===== src/rtl/control_unit_pkg.sv =====
// Shared definitions for the multi-cycle control unit: opcodes, FSM states,
// write-data source codes and register bank destination codes.
package control_unit_pkg;

    typedef enum logic [2:0] {
        OP_NOP = 3'b000,
        OP_LDI = 3'b001,
        OP_ADD = 3'b010,
        OP_SUB = 3'b011,
        OP_MOV = 3'b100,
        OP_JMP = 3'b101,
        OP_JZ  = 3'b110,
        OP_HLT = 3'b111
    } opcodeT;

    typedef enum logic [2:0] {
        IDLE   = 3'd0,
        FETCH  = 3'd1,
        DECODE = 3'd2,
        EXEC   = 3'd3,
        HALT   = 3'd4
    } stateT;

    localparam logic [1:0] WR_SEL_IMM  = 2'b00;
    localparam logic [1:0] WR_SEL_ALU  = 2'b01;
    localparam logic [1:0] WR_SEL_REGA = 2'b10;
    localparam logic [1:0] WR_SEL_REGB = 2'b11;

    localparam logic [1:0] RB_DEST_A = 2'b00;
    localparam logic [1:0] RB_DEST_B = 2'b01;

    localparam logic ALU_ADD = 1'b0;
    localparam logic ALU_SUB = 1'b1;

endpackage


===== src/rtl/control_unit_decoder.sv =====
// Combinational instruction decoder: turns the latched instruction word into
// register-write controls and branch/halt qualifiers for the sequencer.
module control_decoder
    import control_unit_pkg::*;
(
    input  logic [7:0] ir,
    output logic       writeEn,
    output logic [1:0] rbDest,
    output logic [1:0] wrSel,
    output logic       aluOp,
    output logic       isJump,
    output logic       isJz,
    output logic       isHalt
);

    opcodeT opcode;

    assign opcode = opcodeT'(ir[7:5]);

    // MOV copies the other register, so its source is the opposite of ir[4]
    always_comb begin
        writeEn = 1'b0;
        rbDest  = ir[4] ? RB_DEST_B : RB_DEST_A;
        wrSel   = WR_SEL_IMM;
        aluOp   = ALU_ADD;
        isJump  = 1'b0;
        isJz    = 1'b0;
        isHalt  = 1'b0;
        case (opcode)
            OP_NOP: ;
            OP_LDI: writeEn = 1'b1;
            OP_ADD: begin
                writeEn = 1'b1;
                wrSel   = WR_SEL_ALU;
                aluOp   = ALU_ADD;
            end
            OP_SUB: begin
                writeEn = 1'b1;
                wrSel   = WR_SEL_ALU;
                aluOp   = ALU_SUB;
            end
            OP_MOV: begin
                writeEn = 1'b1;
                wrSel   = ir[4] ? WR_SEL_REGA : WR_SEL_REGB;
            end
            OP_JMP: isJump = 1'b1;
            OP_JZ:  isJz   = 1'b1;
            OP_HLT: isHalt = 1'b1;
            default: ;
        endcase
    end

endmodule


===== src/rtl/control_unit.sv =====
// Multi-cycle sequencer: fetches over req/ack, decodes, and drives the register
// bank write port and ALU op. Owns the program counter, IR and zero flag.
module control_unit
    import control_unit_pkg::*;
#(
    parameter int ADDR_W = 4,
    parameter int DATA_W = 8
) (
    input  logic              clk,
    input  logic              reset,
    input  logic              start,
    output logic              instr_req,
    input  logic              instr_ack,
    input  logic [DATA_W-1:0] instr_data,
    output logic [ADDR_W-1:0] pc_out,
    output logic              rb_write,
    output logic [1:0]        rb_dest,
    output logic [1:0]        wr_sel,
    output logic [DATA_W-1:0] imm_out,
    output logic              alu_op,
    input  logic              wr_data_zero,
    output logic              busy,
    output logic              halted
);

    stateT             state;
    stateT             nextState;
    logic [ADDR_W-1:0] pc;
    logic [DATA_W-1:0] ir;
    logic              zFlag;
    logic              reqReg;
    logic              rbWriteReg;
    logic [1:0]        rbDestReg;
    logic [1:0]        wrSelReg;
    logic              aluOpReg;
    logic [DATA_W-1:0] immReg;
    logic              ackTaken;
    logic              branchTaken;

    logic              decWriteEn;
    logic [1:0]        decRbDest;
    logic [1:0]        decWrSel;
    logic              decAluOp;
    logic              decIsJump;
    logic              decIsJz;
    logic              decIsHalt;

    control_decoder decoder (
        .ir      (ir[7:0]),
        .writeEn (decWriteEn),
        .rbDest  (decRbDest),
        .wrSel   (decWrSel),
        .aluOp   (decAluOp),
        .isJump  (decIsJump),
        .isJz    (decIsJz),
        .isHalt  (decIsHalt)
    );

    // An ack only counts while our own request is actually out
    assign ackTaken    = instr_ack && reqReg;
    assign branchTaken = decIsJump || (decIsJz && zFlag);

    always_ff @(posedge clk or posedge reset) begin
        if (reset) begin
            state <= IDLE;
        end else begin
            state <= nextState;
        end
    end

    always_comb begin
        nextState = state;
        case (state)
            IDLE:    if (start) nextState = FETCH;
            HALT:    if (start) nextState = FETCH;
            FETCH:   if (ackTaken) nextState = DECODE;
            DECODE:  nextState = EXEC;
            EXEC:    nextState = decIsHalt ? HALT : FETCH;
            default: nextState = IDLE;
        endcase
    end

    // Request follows the upcoming state so it is a clean flop output;
    // decode results are captured in DECODE and the strobe fires in EXEC.
    always_ff @(posedge clk or posedge reset) begin
        if (reset) begin
            pc         <= '0;
            ir         <= '0;
            zFlag      <= 1'b0;
            reqReg     <= 1'b0;
            rbWriteReg <= 1'b0;
            rbDestReg  <= RB_DEST_A;
            wrSelReg   <= WR_SEL_IMM;
            aluOpReg   <= ALU_ADD;
            immReg     <= '0;
        end else begin
            reqReg     <= (nextState == FETCH);
            rbWriteReg <= 1'b0;
            case (state)
                IDLE, HALT: begin
                    if (start) pc <= '0;
                end
                FETCH: begin
                    if (ackTaken) ir <= instr_data;
                end
                DECODE: begin
                    rbWriteReg <= decWriteEn;
                    rbDestReg  <= decRbDest;
                    wrSelReg   <= decWrSel;
                    aluOpReg   <= decAluOp;
                    immReg     <= {{(DATA_W-4){1'b0}}, ir[3:0]};
                end
                EXEC: begin
                    if (rbWriteReg) zFlag <= wr_data_zero;
                    if (branchTaken) begin
                        pc <= ADDR_W'(ir[3:0]);
                    end else if (!decIsHalt) begin
                        pc <= pc + 1'b1;
                    end
                end
                default: ;
            endcase
        end
    end

    assign instr_req = reqReg;
    assign pc_out    = pc;
    assign rb_write  = rbWriteReg;
    assign rb_dest   = rbDestReg;
    assign wr_sel    = wrSelReg;
    assign alu_op    = aluOpReg;
    assign imm_out   = immReg;
    assign busy      = (state == FETCH) || (state == DECODE) || (state == EXEC);
    assign halted    = (state == HALT);

endmodule


===== config.mk =====
export PLATFORM = ihp-sg13g2
export DESIGN_NAME = control_unit
export DESIGN_NICKNAME = d
export VERILOG_FILES = /design/src/rtl/control_unit_pkg.sv /design/src/rtl/control_unit_decoder.sv /design/src/rtl/control_unit.sv
export SDC_FILE = /design/constraint.sdc
export NUM_CORES = 1
export LEC_CHECK = 0
export ABC_AREA = 1
export BUFFER_PORTS_ARGS = -buffer_cell sg13g2_buf_2
export CAP_MARGIN = 10
export CORE_UTILIZATION = 40
export CTS_CLUSTER_DIAMETER = 150
export DETAILED_ROUTE_END_ITERATION = 16
export PLACE_DENSITY = 0.7
export SYNTH_ARGS = -nofsm -noshare
export SYNTH_HDL_FRONTEND = slang
export SYNTH_HIERARCHICAL = 1
export SYNTH_SLANG_ARGS = --single-unit

===== constraint.sdc =====
create_clock -name clk -period 2.8 [get_ports clk]
set_input_delay 0.7 -clock clk [delete_from_list [all_inputs] [get_ports clk]]
set_output_delay 0.7 -clock clk [all_outputs]
set_load 0.005 [all_outputs]

* After elaboration in Yosys (flattened, before gate mapping)
Index checks and enable logic that the tools add are counted.
Widths: inputs -> output; s select.
** Storage, ports and cells
- RAM bits :: 0
- Logic and storage cells :: 55
- Latch bits :: 0
- Register bits :: 27
- Memories kept :: 0
- Output and inout port bits :: 21
- ROM bits :: 0
** Operators by class
- $mul :: 0
- Add/sub/neg operators :: 1
- Bitwise logic cells :: 0
- Shift-type cells :: 0
- Multiplexer cells :: 17
- Reduce and logical (&&, ||, !) cells :: 13
- Divide/modulo/power cells :: 0
- Equality and inequality tests :: 14
- Magnitude comparators :: 0
** Operator list (number)
- $eq 3x3->1 const B :: 5
- $eq 3x2->1 const B :: 4
- $mux 4 :: 3
- $pmux 3 s4 :: 1
- $eq 3x1->1 const B :: 3
- $mux 3 :: 3
- $mux 1 :: 8
- $pmux 4 s2 :: 1
- $add 4x1->4 const B :: 1
- $pmux 2 s2 :: 1
- $reduce_and 2->1 :: 2
- $reduce_or 2->1 :: 2
- $reduce_or 4->1 :: 1
- $logic_not 3->1 :: 1
- $logic_or 1x1->1 :: 3
- $ne 3x3->1 const B :: 1
- $reduce_and 3->1 :: 1
- $logic_and 1x1->1 :: 2
- $ne 2x1->1 const B :: 1
- $reduce_bool 2->1 :: 1

* Logic depth before layout (Yosys ltp)
Gate-level depths: netlist (run 1).
- Depth after elaboration :: 6
- Depth in mapped cells :: 9

* Hierarchy
The synthesis (run 1) kept the hierarchy.
** Modules (own cells, without submodules)
- control_unit :: cells each 123, sequential area each 1322.7 µm², instances 1, area each 2282.5 µm²
- control_decoder :: cells each 17, sequential area each 0.0 µm², instances 1, area each 141.5 µm²

* Worst setup path before layout (run 1)
Ideal clock, no wire load.
- Kind :: input-to-reg
- Start point :: input port instr_ack
- End point :: register ir[7]
- Required time :: 2.678 ns
- Library setup time :: 0.122 ns
- Arrival :: 1.093 ns
- Path slack :: 1.585 ns
- Stages on the path :: 4
- Buffers on the path :: 1
- Cell sequence :: nand2_1 > nand2b_2 > buf_4 > mux2_1
** On the way
- Cells in the longest elaborated chain, start to end :: 2
** Ends and longest elaborated chain
- from (decl) :: RTL line control_unit.sv:13 : input logic instr_ack,
- $logic_and 1x1->1 :: RTL line control_unit.sv:60 : assign ackTaken = instr_ack && reqReg;
- $reduce_and 2->1 (no source line)
- to (signal assigned) :: RTL line control_unit.sv:104 : if (ackTaken) ir <= instr_data;
- to (decl) :: RTL line control_unit.sv:29 : logic [DATA_W-1:0] ir;
Every way passes these cells.
A chain may end at the register's enable or synchronous reset.

* Final worst setup path (run 1)
- Start point :: register state[1]
- End point :: output port busy
** On the way
- Cells in the longest elaborated chain, start to end :: 3
- Elaborated cells between the ends (all ways) :: 5
- Those cells by class :: 3 x eq/ne; 2 x reduce/logical
** Ends and longest elaborated chain
- from (decl) :: RTL line control_unit.sv:26 : stateT state;
- from (signal assigned) :: RTL line control_unit.sv:67 : state <= nextState;
- $eq 3x1->1 / $eq 3x2->1 (equally long branches) :: RTL line control_unit.sv:133 : assign busy = (state == FETCH) || (state == DECODE) || (state == EXEC);
- $logic_or 1x1->1 :: RTL line control_unit.sv:133
- $logic_or 1x1->1 * :: RTL line control_unit.sv:133
- to (decl) :: RTL line control_unit.sv:22 : output logic busy,
Every way passes the cells marked *; elsewhere a longest branch is shown, timed or not.

==> out/qor.yml, run 1 <==
clock_network:
  cts_tree: "built"
  cts_buffers: 5
  clock-sinks: 27
  clock_latency_ns: 0.19
  cts_hold_buffers: 0
  path_clk_slew_ns: 0.05
  cts-root-buf: "buf_4"
  htree_num_levels: 2
  cts_resized: 0
  ctsLongestPathBuffers: 2
  cts_setup_buffers: 0
power:
  leakage_nw: 205
  vdd_drop_max_v: 0.00299
  powerDensity_nw_per_um2: 489
setup_path:
  cp.required_ns: 2.10
  cp-start-kind: "flip-flop"
  critical_path.max_fanout: 4
  rr_startpoint: "ir[5]$_DFFE_PP0P_"
  cp.arrival_ns: 0.73
  crit_path_end_kind: "output pin"
  path_class: "reg -> out"
  crit_start: "state[1]$_DFF_PP0_"
detailed_routing:
  drc: 0
  vias: 997
  drtAntennaViolNets: 0
  first_pass_iters: 4
  wl_metal4_um: 21
  wl_metal2_um: 2240
  routed_wl_um: 3980
  wire_per_inst_um: 22.8
  wl_metal3_um: 1720
  avgViaCountPerCell: 5.70
  drt_iter0_drc: 101
floorplan:
  top_level_ports: 34
  dieWidth_um: 113
  std_cell_rows: 20
  core_area_um2: 5840
  die_h_um: 113
  die-area_um2: 12700
  tap-cell-count: 0
  initial_utilization: 0.415
sta:
  post-route-min-period_ns: 1.43
  fin_skew_ns: 0.00511
  finalHoldViolCount: 0
  fanout_violations: 0
  slew_headroom: 0.910
  period_share: 0.510
  drv_slew: 0
  fmaxAchievable_mhz: 701
  fin_setup_tns_ns: 0
  setup_violations: 0
  worstMarginPinSlew_ns: 0.226
  rsz0062_at_grt: "no"
global_routing:
  grt_usage: 0.0472
  antenna_found_initial: 0
  grt-ovfl-total: 0
  grt_pass1_vias: 1054
  grt_max_degree: 9
  grt_pass1_wl_um: 6600
placement:
  io_buffers: 29
  place_area_um2: 2660
  gp_congestion: 0.484
  dp_hpwl_um: 3260
run_status:
  status: "finished, final reports clean"
hold_path:
  min_from: "imm_out[2]$_DFFE_PP0P_"
  min_path_type: "reg -> reg"
logic_synthesis:
  ys_warn_count: 4
  syn_inst: 140
  ys_seq_area_frac: 0.546
  netlist-cell-type-count: 25
  syn_area_um2: 2420
  synth-seq-cells: 27
  syn_avg_cell_area_um2: 17.3
layout:
  area_growth_syn_to_layout_pct: 13.1
  drive_gt1_frac: 0.286
  nets: 189
  fillers: 360
  final_area_um2: 2740
  diodes: 0
run:
  drv_cap: 0
## synth_stat cells, drive strengths merged
cell type  instances  share of area
a21o               1         0.0052
a21oi              9          0.036
buf                8          0.034
dfrbpq            27           0.55
inv               12          0.036
mux2              12          0.092
nand2             32           0.10
nand2b             4          0.017
nand3              4          0.015
nor2              10          0.034
nor2b              3          0.011
nor3               7          0.029
o21ai              7          0.026
tielo              2         0.0060
xnor2              1         0.0060
xor2               1         0.0060
## worst max-delay path, stage by stage, from the launching register on
cell	delay (ns)
dfrbpq_1	0.23
nand2_2	0.13
o21ai_1	0.07
buf_2	0.11
## cell usage in the layout, fill, tap and decap left out, drive strengths merged
| master | n |
|---|---|
| a21o | 1 |
| o21ai | 7 |
| mux2 | 12 |
| xnor2 | 1 |
| nand2b | 4 |
| nand3 | 4 |
| nand2 | 32 |
| nor2b | 3 |
| nor2 | 10 |
| xor2 | 1 |
| inv | 13 |
| a21oi | 9 |
| dfrbpq | 27 |
| buf | 39 |
| tielo | 5 |
| nor3 | 7 |
## layer usage
layer	track usage	vias to the layer above	part of all wire
Metal1	-	535	-
Metal2	0.122	457	0.56
Metal3	0.0728	5	0.43
Metal4	0	0	0.0053
Metal5	0	-	0
## layout make-up
class / count / area (um^2) / area share
flip-flops and latches: 27 / 1320 / 0.482
multi-input cells: 91 / 918 / 0.335
repair buffers: 34 / 299 / 0.109
inverters: 12 / 87.1 / 0.0318
clock buffers: 5 / 72.6 / 0.0265
tie cells: 5 / 36.3 / 0.0132
clock inverters: 1 / 5.44 / 0.00199
## cell families (layout without fill, tap and decap cells)
kind of cell    Yosys count  count (layout)  share of synthesized area
simple gates             60              60                      0.207
flops                    27              27                      0.546
buf+inv                  20              52                     0.0696
compound gates           17              17                     0.0674
mux                      12              12                     0.0921
other cells               2               5                    0.00599
xor+xnor                  2               2                     0.0120
## registers in the layout, summed over array words and instances (netlist names)
| register | flops |
|---|---|
| imm_out | 4 |
| ir | 8 |
| rb_dest | 2 |
| wr_sel | 2 |
| pc_out | 4 |
| alu_op | 1 |
| instr_req | 1 |
| zFlag | 1 |
| state | 3 |
| rb_write | 1 |
## final timing paths
kind | to | slack [ns] | cells after the start
max in group asynchronous | zFlag$_DFFE_PP0P_ | 1.40 | 4
worst max register to register | pc_out[1]$_DFFE_PP0P_ | 1.72 | 8
worst min-delay path | imm_out[2]$_DFFE_PP0P_ | 0.30 | 2
worst max-delay path | busy | 1.37 | 3
min in group asynchronous | imm_out[2]$_DFFE_PP0P_ | 0.87 | 2
worst min register to register | imm_out[2]$_DFFE_PP0P_ | 0.30 | 2
## where the power goes
| group | switching, mW | internal, mW | total, mW |
|---|---|---|---|
| combinational | 0.179 | 0.192 | 0.371 |
| sequential | 0.0821 | 0.742 | 0.824 |
| clock | 0.0789 | 0.0672 | 0.146 |
## stage by stage
| step | power [mW] | hold slack, ns | setup slack [ns] | util | instances |
|---|---|---|---|---|---|
| global route | 1.43 | 0.333 | 1.30 | 0.469 | 175 |
| CTS | 1.36 | 0.308 | 1.36 | 0.469 | 175 |
| detailed placement | 1.21 | 0.292 | 1.19 | 0.456 | 169 |
| finish | 1.34 | 0.302 | 1.37 | 0.469 | 175 |
| global placement | 1.20 | 0.276 | 1.24 | 0.456 | 169 |
| floorplan | 1.08 | 0.275 | 1.43 | - | 143 |
Power figures use the tool's default switching activity.
==> run 2: changes to the inputs <==
ABC_AREA = 0   (was 1)
PLACE_DENSITY = 0.72   (was 0.7)
clock period = 1.18 ns   (was 2.8 ns; I/O delays follow)
==> out/qor.yml, run 2 <==
global_routing:
  grt_usage: 0.0472  # -0.0000483
  grt_pass1_wl_um: 6360  # -3.7%
  antenna_found_initial: 0  # unchanged
  grt_max_degree: 9  # unchanged
  metal2_usage: 0.118  # -0.00376
  grt_pass1_vias: 999  # -5.2%
  grt-busiest-layer: "Metal2"
  use_metal3: 0.0754  # +0.00257
  grt-ovfl-total: 0  # unchanged
  metal4_usage: 0  # unchanged
setup_path:
  cp_num_buf_inv: 0  # -1
  r2r_cells: 5  # -3
  critical_path_cell_count: 5  # +2
  critical_path.slowest_cell: "dfrbpq_1"
  cp.required_ns: 1.26  # -0.84 ns
  critical_path.max_fanout: 8  # +4
  cpPeakStageDelay_ns: 0.29  # +0.06 ns
  path_class: "reg -> reg"
  crit_top_cell: "a21o_1"
  cp-start-kind: "flip-flop"
  critPathTopFamily: "compound AO/OA/AOI/OAI gates"
  worstPathCellList: "and3_1, a21o_1, a21oi_1, a22oi_1, a21o_1"
  crit_path_end_kind: "flip-flop"
  cp.arrival_ns: 1.16  # +0.43 ns
clock_network:
  cts_tree: "built"
  clock_latency_ns: 0.20  # about the same
  cts_resized: 0  # unchanged
  clock-sinks: 27  # unchanged
  path_clk_slew_ns: 0.05  # about the same
  ctsLongestPathBuffers: 2  # unchanged
  cts_setup_buffers: 0  # unchanged
  cts_hold_buffers: 0  # unchanged
  htree_num_levels: 2  # unchanged
  cts-root-buf: "buf_4"
  cts_buffers: 5  # unchanged
layout:
  final_common_cell: "buf_2"
  area_growth_syn_to_layout_pct: 13.1  # about the same
  fillers: 349  # -3.1%
  final_cell_mix: "buf_2 (31), dfrbpq_1 (27), mux2_1 (18), inv_1 (12), nand2_1 (8)"
  nets: 178  # -5.8%
  drive_gt1_frac: 0.268  # -0.0174
  diodes: 0  # unchanged
  layoutNonFillerInstCount: 164  # -6.3%
  largest_reg_flops: 8  # unchanged
  top_register: "ir"
detailed_routing:
  drt_iter0_drc: 64  # -37%
  avgViaCountPerCell: 5.57  # -2.3%
  drc: 0  # unchanged
  vias: 913  # -8.4%
  wire_per_inst_um: 24.8  # +9.2%
  first_pass_iters: 4  # unchanged
  drtAntennaViolNets: 0  # unchanged
  routed_wl_um: 4070  # +2.3%
sta:
  worstMarginPinSlew_ns: 0.236  # +0.0102 ns
  finalHoldViolCount: 0  # unchanged
  period_share: 0.915
  fin_setup_tns_ns: 0  # unchanged
  fin_skew_ns: 0.00463  # -0.000471 ns
  slew_headroom: 0.906  # -0.00407
  fanout_violations: 0  # unchanged
  fmaxAchievable_mhz: 927
  post-route-min-period_ns: 1.08
  finalWorstSetupSlack_ns: 0.101  # -1.27 ns
  setup_violations: 0  # unchanged
  drv_slew: 0  # unchanged
  rsz0062_at_grt: "no"
logic_synthesis:
  syn_inst: 127  # -9.3%
  syn_area_um2: 2450  # +0.90%
  netlist-cell-type-count: 28  # +12%
  ys_warn_count: 4  # unchanged
  synth-seq-cells: 27  # unchanged
  synth_top_area_share: 0.541  # -0.00485
  yosys.cell_count.top_type: "dfrbpq_1"
  synth.area.top_cells: "dfrbpq_1 (54%), mux2_1 (13%), inv_1 (2.4%), nand2_1 (2.4%), o21ai_1 (2.2%)"
  ys_seq_area_frac: 0.541  # -0.00485
  netlist_top_cells_count: "dfrbpq_1 (27), mux2_1 (18), inv_1 (11), nand2_1 (8)"
  yosysTopAreaCell: "dfrbpq_1"
  ys.flop_type: "dfrbpq_1"
  syn_avg_cell_area_um2: 19.3  # +11%
run:
  drv_cap: 0  # unchanged
floorplan:
  dieWidth_um: 113  # +0.31%
  tap-cell-count: 0  # unchanged
  std_cell_rows: 20  # unchanged
  die-area_um2: 12800  # +0.62%
  die_h_um: 113  # +0.31%
  core_area_um2: 5880  # +0.62%
  initial_utilization: 0.416  # +0.00114
  top_level_ports: 34  # unchanged
hold_path:
  worstHoldPathCells: 3  # +1
  min_path_type: "in -> reg"
placement:
  preCtsSetupSlack_ns: 0.148  # -1.04 ns
  dp_hpwl_um: 3290  # +0.96%
  gp_congestion: 0.486  # +0.43%
  placed_cells: 158  # -6.5%
  io_buffers: 29  # unchanged
power:
  leakage_nw: 209  # +1.9%
  powerDensity_nw_per_um2: 1190  # +140%
  vdd_drop_max_v: 0.00678  # +130%
run_status:
  status: "finished, final reports clean"
[run 2: path summary, 6_finish.rpt]
| check | start | to | slack [ns] |
|---|---|---|---|
| worst max-delay path | ir[6]$_DFFE_PP0P_ | pc_out[1]$_DFFE_PP0P_ | 0.10 |
| worst min-delay path | instr_data[1] | ir[1]$_DFFE_PP0P_ | 0.26 |
| worst max register to register | ir[6]$_DFFE_PP0P_ | pc_out[1]$_DFFE_PP0P_ | 0.10 |
| worst min register to register | imm_out[2]$_DFFE_PP0P_ | imm_out[2]$_DFFE_PP0P_ | 0.32 |
| max in group asynchronous | reset | ir[5]$_DFFE_PP0P_ | 0.44 |
| min in group asynchronous | reset | rb_dest[1]$_DFFE_PP0P_ | 0.43 |
[run 2: per-stage QoR]
stage                     hold WS (ns)  instance area [um^2]  utilization  total power [mW]
after floorplan                  0.290                  2470            -              2.66
after detailed placement         0.311                  2690        0.457              2.98
after global placement           0.304                  2690        0.457              2.94
final                            0.263                  2770        0.470              3.30
after CTS                        0.253                  2770        0.470              3.33
after global routing             0.266                  2770        0.470              3.50
[run 2: tightest hold or removal path, delay by kind of cell]
family | cells | cell delay, ns
AO/OA/AOI/OAI | 1 | 0.04
buffers and inverters | 1 | 0.06
AND/OR/NAND/NOR | 1 | 0.03
[run 2: final cells by class]
cell class | count | area (um^2) | share of cell area
clock inverters | 1 | 5.44 | 0.00197
repair buffers | 37 | 325 | 0.117
clock buffers | 5 | 72.6 | 0.0262
inverters | 11 | 59.9 | 0.0217
tie cells | 5 | 36.3 | 0.0131
multi-input cells | 78 | 943 | 0.341
flip-flops and latches | 27 | 1320 | 0.478
[run 2: where the power goes]
group | switching, mW | total (mW) | internal, mW
clock network | 0.187 | 0.346 | 0.159
logic | 0.427 | 0.963 | 0.535
registers | 0.204 | 1.99 | 1.79
[run 2: cell families (layout without fill, tap and decap cells)]
logic type / Yosys count / count (layout) / synth area share
other: 2 / 5 / 0.00593
buffers and inverters: 20 / 54 / 0.0675
XOR/XNOR: 3 / 3 / 0.0178
AO/OA/AOI/OAI: 15 / 15 / 0.0668
AND/OR/NAND/NOR: 42 / 42 / 0.168
multiplexers: 18 / 18 / 0.134
flip-flops: 27 / 27 / 0.541
[run 2: layer usage]
metal   share of wire  wire, um
Metal3           0.43      1760
Metal2           0.55      2230
Metal4          0.021        84
Metal5              0         0
==> run 3: changes to the inputs <==
CORE_UTILIZATION = 48   (was 40)
PLACE_DENSITY = 0.83   (was 0.72)
==> out/qor.yml, run 3 (same netlist as run 2, synthesis figures left out) <==
run_status:
  status: "finished, final reports clean"
sta:
  post-route-min-period_ns: 1.08  # +0.00263 ns
  period_share: 0.917  # +0.00223
  finalHoldViolCount: 0  # unchanged
  finalWorstSetupSlack_ns: 0.0982  # -0.00263 ns
  fmaxAchievable_mhz: 924  # -0.24%
  setup_violations: 0  # unchanged
  drv_slew: 0  # unchanged
  fin_skew_ns: 0.00559  # +0.000960 ns
  fanout_violations: 0  # unchanged
  slew_headroom: 0.919  # +0.0131
  fin_setup_tns_ns: 0  # unchanged
  worstMarginPinSlew_ns: 0.204  # -0.0329 ns
clock_network:
  clock_latency_ns: 0.19  # about the same
  cts-root-buf: "buf_4"
  clock-sinks: 27  # unchanged
  cts_tree: "built"
  path_clk_slew_ns: 0.05  # about the same
  htree_num_levels: 2  # unchanged
  cts_buffers: 5  # unchanged
  cts_setup_buffers: 0  # unchanged
  ctsLongestPathBuffers: 2  # unchanged
layout:
  top_register: "ir"
  final_cell_mix: "buf_2 (33), dfrbpq_1 (27), mux2_1 (18), inv_1 (12), nand2_1 (8)"
  final_common_cell: "buf_2"
  largest_reg_flops: 8  # unchanged
  area_growth_syn_to_layout_pct: 12.7
  final_area_um2: 2760  # -0.33%
  drive_gt1_frac: 0.290  # +0.0218
  nets: 176  # -1.1%
  fin_util: 0.570  # +0.0998
  diodes: 0  # unchanged
hold_path:
  min_path_type: "in -> reg"
global_routing:
  grt_usage: 0.0525  # +0.00531
  grt_pass1_wl_um: 6390  # +0.57%
  grt_max_degree: 9  # unchanged
  grt-ovfl-total: 0  # unchanged
  antenna_found_initial: 0  # unchanged
  grt_pass1_vias: 1030  # +3.1%
setup_path:
  cp.arrival_ns: 1.16  # about the same
  rr_startpoint: "ir[5]$_DFFE_PP0P_"
  worstPathCellList: "inv_1, nor3_1, a21o_2, a21oi_1, a22oi_1, a21o_1"
  cpPeakStageDelay_ns: 0.27  # -0.02 ns
  critical_path.max_fanout: 7  # -1
  crit_end: "pc_out[1]$_DFFE_PP0P_"
  crit_start: "ir[5]$_DFFE_PP0P_"
  timing.rr.end: "pc_out[1]$_DFFE_PP0P_"
  path_class: "reg -> reg"
  cp.required_ns: 1.26  # about the same
  critical_path_cell_count: 6  # +1
  cp_num_buf_inv: 1  # +1
  crit_path_end_kind: "flip-flop"
  critical_path.slowest_cell: "dfrbpq_1"
  critPathTopFamily: "compound AO/OA/AOI/OAI gates"
  r2r_cells: 6  # +1
  r2r_slack_ns: 0.1  # about the same
  cp-start-kind: "flip-flop"
floorplan:
  core_area_um2: 4830  # -18%
  die_h_um: 106  # -6.0%
  initial_utilization: 0.506  # +0.0900
  tap-cell-count: 0  # unchanged
  dieWidth_um: 106  # -6.0%
  top_level_ports: 34  # unchanged
  die-area_um2: 11300  # -12%
  std_cell_rows: 18  # -10%
power:
  vdd_drop_max_v: 0.00702  # +3.4%
  powerDensity_nw_per_um2: 1190  # about the same
  design_power_total_mw: 3.29  # -0.33%
  leakage_nw: 144  # -31%
detailed_routing:
  routed_wl_um: 3950  # -3.1%
  first_pass_iters: 4  # unchanged
  drc: 0  # unchanged
  drt_iter0_drc: 45  # -30%
  drtAntennaViolNets: 0  # unchanged
  avgViaCountPerCell: 5.83  # +4.7%
  vias: 944  # +3.4%
  wire_per_inst_um: 24.4  # -1.9%
placement:
  dp_hpwl_um: 3110  # -5.3%
  preCtsSetupSlack_ns: 0.106  # -0.0420 ns
  gp_congestion: 0.498  # +2.4%
  io_buffers: 29  # unchanged
  place_area_um2: 2680  # -0.41%
run:
  drv_cap: 0  # unchanged
[run 3: cell count changes in the layout (fill, tap and decap cells not counted), sizes merged]
cell,before,now
buf,42,40
[run 3: worst register-to-register path: cells and delay by family (launching register included)]
kind | cells | stage delay, ns
flip-flops | 1 | 0.27
buffers and inverters | 1 | 0.08
AO/OA/AOI/OAI | 4 | 0.43
AND/OR/NAND/NOR | 1 | 0.19
[run 3: power by group]
| group | switching, mW | internal, mW |
|---|---|---|
| Clock | 0.183 | 0.159 |
| Combinational | 0.413 | 0.533 |
| Sequential | 0.212 | 1.79 |
| Total | 0.809 | 2.48 |
[run 3: repair_timing]
action                     4_1_cts  5_1_grt
hold buffers                     0        0
gates resized for setup          0        1
setup endpoints to repair        0        2
[run 3: per-layer routing]
metal   global-route usage  vias up  wire, um
Metal1                   -      504         -
Metal2               0.140      422      2230
Metal3              0.0755       18      1630
Metal4             0.00261        0        86
Metal5                   0        -         0
[run 3: layout make-up]
| cell class | count | area [um^2] |
|---|---|---|
| Sequential cell | 27 | 1320 |
| Clock inverter | 1 | 5.44 |
| Fill cell | 271 | 2080 |
| Timing Repair Buffer | 35 | 314 |
| Multi-Input combinational cell | 78 | 945 |
| Clock buffer | 5 | 72.6 |
| Inverter | 11 | 59.9 |
| Tie cell | 5 | 36.3 |
[run 3: worst min path at each step]
stage | cells after the start | to | start | slack [ns]
after CTS | 3 | ir[1]$_DFFE_PP0P_ | instr_data[1] | 0.27
after global placement | 1 | imm_out[1]$_DFFE_PP0P_ | ir[1]$_DFFE_PP0P_ | 0.31
after global routing | 2 | ir[4]$_DFFE_PP0P_ | instr_data[4] | 0.27
final | 3 | ir[1]$_DFFE_PP0P_ | instr_data[1] | 0.27
after detailed placement | 1 | imm_out[1]$_DFFE_PP0P_ | ir[1]$_DFFE_PP0P_ | 0.31
after floorplan | 2 | ir[1]$_DFFE_PP0P_ | ir[1]$_DFFE_PP0P_ | 0.29
[run 3: stage by stage]
stage          hold WS [ns]  instances
2_1_floorplan         0.290        130
3_3_place_gp          0.307        156
3_5_place_dp          0.309        156
4_1_cts               0.267        162
5_1_grt               0.270        162
6_report              0.274        162
